==> src/rtl/cpu_pkg.sv <==
// Shared CPU definitions: datapath widths, fetch FSM states and the NOP encoding.
// The Control_Unit imports the same package, so both agree on the instruction layout.
package cpu_pkg;

   localparam int WORD_SIZE   = 32;
   localparam int OPCODE_SIZE = 5;
   localparam int PC_WIDTH    = 9;

   typedef enum logic [1:0] {
      IDLE       = 2'd0,
      FETCH      = 2'd1,
      WAIT_SPACE = 2'd2,
      DROP       = 2'd3
   } fetch_state_t;

   localparam logic [31:0] NOP_INSTR = 32'h0000_0000;

endpackage

==> src/rtl/fetch_buffer.sv <==
// Two-entry prefetch FIFO holding {pc, word} pairs; head is read straight from the
// registered storage, so a push becomes visible one cycle later.
module fetch_buffer #(
   parameter int word_size = 32,
   parameter int pc_width  = 9
) (
   input  logic                 clk,
   input  logic                 rst,
   input  logic                 push,
   input  logic [pc_width-1:0]  push_pc,
   input  logic [word_size-1:0] push_word,
   input  logic                 pop,
   input  logic                 flush,
   output logic                 full,
   output logic                 empty,
   output logic [pc_width-1:0]  head_pc,
   output logic [word_size-1:0] head_word
);

   logic [pc_width-1:0]  pc_mem   [2];
   logic [word_size-1:0] word_mem [2];
   logic                 wr_ptr_reg;
   logic                 rd_ptr_reg;
   logic [1:0]           count_reg;
   logic                 do_push;
   logic                 do_pop;

   assign empty   = (count_reg == 2'd0);
   assign full    = (count_reg == 2'd2);
   assign do_pop  = pop && !empty;
   assign do_push = push && (!full || do_pop);

   always_ff @(posedge clk or negedge rst) begin
      if (!rst) begin
         wr_ptr_reg <= 1'b0;
         rd_ptr_reg <= 1'b0;
         count_reg  <= 2'd0;
      end else if (flush) begin
         wr_ptr_reg <= 1'b0;
         rd_ptr_reg <= 1'b0;
         count_reg  <= 2'd0;
      end else begin
         if (do_push) wr_ptr_reg <= ~wr_ptr_reg;
         if (do_pop)  rd_ptr_reg <= ~rd_ptr_reg;
         case ({do_push, do_pop})
            2'b10:   count_reg <= count_reg + 2'd1;
            2'b01:   count_reg <= count_reg - 2'd1;
            default: count_reg <= count_reg;
         endcase
      end
   end

   // Storage carries no reset; consumers qualify the head with empty.
   always_ff @(posedge clk) begin
      if (do_push && !flush) begin
         pc_mem[wr_ptr_reg]   <= push_pc;
         word_mem[wr_ptr_reg] <= push_word;
      end
   end

   assign head_pc   = pc_mem[rd_ptr_reg];
   assign head_word = word_mem[rd_ptr_reg];

endmodule

==> src/rtl/instruction_fetch_unit.sv <==
// Fetch front end: PC, single-outstanding imem req/ack, 2-deep prefetch buffer,
// stall back-pressure and redirect flush with in-flight response dropping.
module instruction_fetch_unit
   import cpu_pkg::*;
#(
   parameter int                     word_size   = cpu_pkg::WORD_SIZE,
   parameter int                     opcode_size = cpu_pkg::OPCODE_SIZE,
   parameter int                     pc_width    = cpu_pkg::PC_WIDTH,
   parameter logic [pc_width-1:0]    reset_pc    = '0
) (
   input  logic                 clk,
   input  logic                 rst,
   output logic                 imem_req,
   output logic [pc_width-1:0]  imem_addr,
   input  logic                 imem_ack,
   input  logic [word_size-1:0] imem_rdata,
   input  logic                 stall,
   input  logic                 redirect,
   input  logic [pc_width-1:0]  redirect_pc,
   output logic [word_size-1:0] instruction,
   output logic                 instr_valid,
   output logic [pc_width-1:0]  instr_pc
);

   fetch_state_t         state_reg;
   logic                 req_reg;
   logic [pc_width-1:0]  pc_reg;
   logic [pc_width-1:0]  target_reg;

   logic                 fifo_full;
   logic                 fifo_empty;
   logic [pc_width-1:0]  head_pc;
   logic [word_size-1:0] head_word;
   logic [opcode_size-1:0]           head_opcode;
   logic [word_size-opcode_size-1:0] head_operands;

   logic                 push;
   logic                 pop;
   logic                 fill;

   assign instr_valid = !fifo_empty;
   assign pop         = instr_valid && !stall && !redirect;
   assign push        = (state_reg == FETCH) && imem_ack && !redirect && !fifo_full;
   // Post-push occupancy reaches two only when one entry is already held and none leaves.
   assign fill        = push && !pop && !fifo_empty;

   fetch_buffer #(
      .word_size (word_size),
      .pc_width  (pc_width)
   ) u_fetch_buffer (
      .clk       (clk),
      .rst       (rst),
      .push      (push),
      .push_pc   (pc_reg),
      .push_word (imem_rdata),
      .pop       (pop),
      .flush     (redirect),
      .full      (fifo_full),
      .empty     (fifo_empty),
      .head_pc   (head_pc),
      .head_word (head_word)
   );

   always_ff @(posedge clk or negedge rst) begin
      if (!rst) begin
         state_reg  <= IDLE;
         req_reg    <= 1'b0;
         pc_reg     <= reset_pc;
         target_reg <= reset_pc;
      end else begin
         case (state_reg)
            IDLE: begin
               state_reg <= FETCH;
               req_reg   <= 1'b1;
               if (redirect) pc_reg <= redirect_pc;
            end
            FETCH: begin
               if (redirect) begin
                  if (imem_ack) begin
                     pc_reg <= redirect_pc;
                  end else begin
                     // Request is committed on the bus; keep it and park the new path.
                     target_reg <= redirect_pc;
                     state_reg  <= DROP;
                  end
               end else if (imem_ack) begin
                  pc_reg <= pc_reg + 1'b1;
                  if (fill) begin
                     state_reg <= WAIT_SPACE;
                     req_reg   <= 1'b0;
                  end
               end
            end
            WAIT_SPACE: begin
               if (redirect) begin
                  pc_reg    <= redirect_pc;
                  state_reg <= FETCH;
                  req_reg   <= 1'b1;
               end else if (pop) begin
                  state_reg <= FETCH;
                  req_reg   <= 1'b1;
               end
            end
            DROP: begin
               if (imem_ack) begin
                  pc_reg    <= redirect ? redirect_pc : target_reg;
                  state_reg <= FETCH;
               end else if (redirect) begin
                  target_reg <= redirect_pc;
               end
            end
            default: begin
               state_reg <= IDLE;
               req_reg   <= 1'b0;
            end
         endcase
      end
   end

   assign imem_req  = req_reg;
   assign imem_addr = pc_reg;

   assign {head_opcode, head_operands} = head_word;
   assign instruction = fifo_empty ? word_size'(NOP_INSTR) : {head_opcode, head_operands};
   assign instr_pc    = fifo_empty ? '0 : head_pc;

endmodule

==> config.mk <==
export PLATFORM = ihp-sg13g2
export DESIGN_NAME = instruction_fetch_unit
export DESIGN_NICKNAME = d
export VERILOG_FILES = /design/src/rtl/cpu_pkg.sv /design/src/rtl/fetch_buffer.sv /design/src/rtl/instruction_fetch_unit.sv
export SDC_FILE = /design/constraint.sdc
export NUM_CORES = 1
export LEC_CHECK = 0
export ABC_CLOCK_PERIOD_IN_PS = 4550
export BUFFER_PORTS_ARGS = -buffer_cell sg13g2_buf_2
export CAP_MARGIN = 10
export CELL_PAD_IN_SITES_DETAIL_PLACEMENT = 0
export CELL_PAD_IN_SITES_GLOBAL_PLACEMENT = 2
export CORE_MARGIN = 20
export CORE_UTILIZATION = 42
export DETAILED_ROUTE_END_ITERATION = 8
export HOLD_SLACK_MARGIN = 0.06
export PLACE_DENSITY_LB_ADDON = 0.25
export SETUP_SLACK_MARGIN = 0.4
export SLEW_MARGIN = 20
export SYNTH_ARGS = -nofsm -noshare
export SYNTH_HDL_FRONTEND = slang
export SYNTH_SLANG_ARGS = --single-unit
==> constraint.sdc <==
create_clock -name clk -period 4.55 [get_ports clk]
set_clock_uncertainty 0.15 [all_clocks]
set_input_delay 0.91 -clock clk [delete_from_list [all_inputs] [get_ports clk]]
set_output_delay 0.91 -clock clk [all_outputs]
set_load 0.1 [all_outputs]
==> run metrics <==
CTS Hold Bufs=0; Tcrit/Tclk final=0.606; Final Hold Viols=0; sequential area share after synthesis=0.537; Placed Area=11,000 µm²; Logic pwr share=0.185; leak pwr=0.732 µW; PwrDens=266 nW/µm²; Clock Path Buffers=2; Slew @ Worst Pin=0.532 ns; Synth area leaders=dfrbpq_1 54%, mux2_1 17%, a21oi_1 4.4%; Post-CTS Setup Inserts=0; path category of the worst min-delay check=register to register; unrepaired setup endpoints after global routing=false; Yosys reg bits=107; per-instance average area after synthesis=19.4 µm²; R2R Setup Slk=2.43 ns; drt wl/cell=24.7 µm; number of gates resized after CTS=0; via count=3,807; Net count, final=745; Worst-path clk slew=0.03 ns; final instance area=11,800 µm²; layout cell share with drive strength beyond 1=0.168; CP max stage delay=0.29 ns; Pre-antenna DRT Iters=4; detailed-route vias per instance=5.42; Area Overhead vs Synth=20.5%; root buf cell=buf_8; Crit-path slowest cell=nor2_1; Int Power=2410 µW; Synth top area share=0.537; data required time of the worst path=3.49 ns; first-pass GRT wire length=27.0 mm; Die Height=192 µm; Inserted Diodes=0; post-synthesis simple-gate area fraction=0.130; Initial DRC Count=132; pins over their fanout limit=1; top cell type by total area after synthesis=dfrbpq_1; clock power share=0.253; antenna violations before repair=0; failing checks=fanout limit; num tapcells=0; port bufs=97; Worst Min Path Start=target_reg[5]; # rows=39; highest routed layer=Metal4; status=finished, violations left; drt total wl=17.3 mm; CP Data Arrival Time=1.70 ns; most frequent CP cell=buf_1; crit-path cells=nor2_1, buf_1, buf_1, buf_1, a21oi_1, buf_2; Mapped Area=9760 µm²; # setup viols final=0; HPWL after DPL=13.6 mm; vias in the first global route=4,268; Ports=98; final setup TNS=0 ns; global-route usage over all layers=0.0633; crit-path max FO=8; area of the core=22,400 µm²; GPL Wtd Cong=0.502; max-cap viol count=0; crit end category=primary output; routed length on Metal2=9.30 mm; Metal3 WL=7.94 mm; GRT Residual Overflow=0; switching power=713 µW; most frequent cells in the layout=107 x dfrbpq_1, 97 x buf_2, 89 x mux2_1, 82 x tiehi, 58 x nand2_1; H-Tree Depth=4; sequential power share=0.562; xor/xnor share of the synthesized area=0.00744; Max VDD drop=2.91 mV; yosys warns=1; commonest non-fill, non-tap cell in the layout=dfrbpq_1; fmax=0.363 GHz; TritonCTS Sinks=107; clock latency on the worst-skew pair=0.29 ns; initial core utilization=0.435; mux contribution to synthesized area=0.167; Critical path origin=u_fetch_buffer.count_reg[0]; max reg flops=64; Die Width=192 µm; Final ANT Viol Nets=0; number of buffers created by CTS=17; main combinational cell family by area after synthesis=multiplexers; Largest regs=u_fetch_buffer.word_mem x64, u_fetch_buffer.pc_mem x18; post-synthesis cell type count=33; fill count=1,286; Final Max Tran Viols=0; R2R depth=6; Compound-Gate Fraction of Synth Area=0.0935; switching share of power=0.228; CP endpoint=instr_pc[0]; Largest Register=u_fetch_buffer.word_mem; Rel. slew slack=0.788; clock period minus worst slack=2.76 ns; RR Startpoint=state_reg[0]; reg2reg end=u_fetch_buffer.word_mem[0][14]; Critical Path Source Type=register; Worst Setup Path Type=register to primary output; full die area=37,000 µm²; Metal4 wire length=87 µm; synthesized netlist cell count=504; CTS tree=built; largest net degree at the start of global routing=17; # DRC=0
==> worst min-delay path by stage <==
stage,end,slack [ns],depth (start not counted)
5_1_grt,target_reg[8],0.15,2
4_1_cts,target_reg[7],0.14,2
3_3_place_gp,target_reg[7],0.12,2
2_1_floorplan,target_reg[7],0.11,2
6_report,target_reg[5],0.14,2
3_5_place_dp,target_reg[7],0.13,2
==> cells in the mapped netlist <==
cell type,n
dfrbpq_1,107
nand4_1,2
xnor2_1,4
nand2_1,58
and2_1,5
inv_1,13
nor3_1,2
tiehi,1
xor2_1,1
buf_8,8
nand2b_1,46
nand3b_1,3
buf_16,2
buf_2,3
nor2b_2,1
mux2_1,89
buf_4,2
a21o_1,8
nor3_2,1
nor4_1,2
a22oi_1,4
o21ai_1,28
mux2_2,1
and4_1,1
nor2b_1,4
and3_1,1
a21oi_1,47
inv_2,1
buf_1,29
nand3_1,6
or2_1,4
nor2_1,14
a221oi_1,6
==> kinds of logic (layout without fill, tap and decap cells) <==
kind of cell    count (synthesis)  in the layout
mux                            90             90
xor+xnor                        5              5
compound gates                 93             93
other cells                     1             82
simple gates                  150            150
flops                         107            107
buf+inv                        58            175
==> stage by stage <==
stage / worst slack, ns / hold WS (ns) / total power (µW) / cells / util
floorplan: 2.27 / 0.112 / 2220 / 585 / -
global placement: 1.70 / 0.124 / 2340 / 680 / 0.490
detailed placement: 1.61 / 0.127 / 2360 / 680 / 0.490
CTS: 1.76 / 0.137 / 3160 / 702 / 0.524
global route: 1.60 / 0.148 / 3250 / 702 / 0.524
finish: 1.79 / 0.136 / 3130 / 702 / 0.524
==> area by class of cell <==
class / count / area, µm² / share of cell area
clock buffer: 17 / 749 / 0.0637
clock inverter: 5 / 27.2 / 0.00231
inverter: 14 / 78.0 / 0.00663
timing repair buffer: 139 / 1180 / 0.101
sequential: 107 / 5240 / 0.446
tie: 82 / 595 / 0.0506
multi-input combinational: 338 / 3890 / 0.331
==> metal layers <==
layer   up-vias  global-route usage
Metal1     2115                   -
Metal2     1672               0.151
Metal3       20               0.107
Metal4        0                   0
Metal5        -                   0
==> worst max-delay path, delay by kind of cell (launching register included) <==
family | cells | cell delay (ns)
buf+inv | 4 | 0.82
simple gates | 1 | 0.29
flops | 1 | 0.23
compound gates | 1 | 0.06
==> power by group through the flow <==
stage               combinational, µW  sequential (µW)  clock, µW
floorplan                         432             1790          0
global placement                  573             1770          0
detailed placement                581             1770          0
CTS                               585             1760        808
global route                      626             1790        841
finish                            578             1760        791
(Power assumes the default switching activity.)
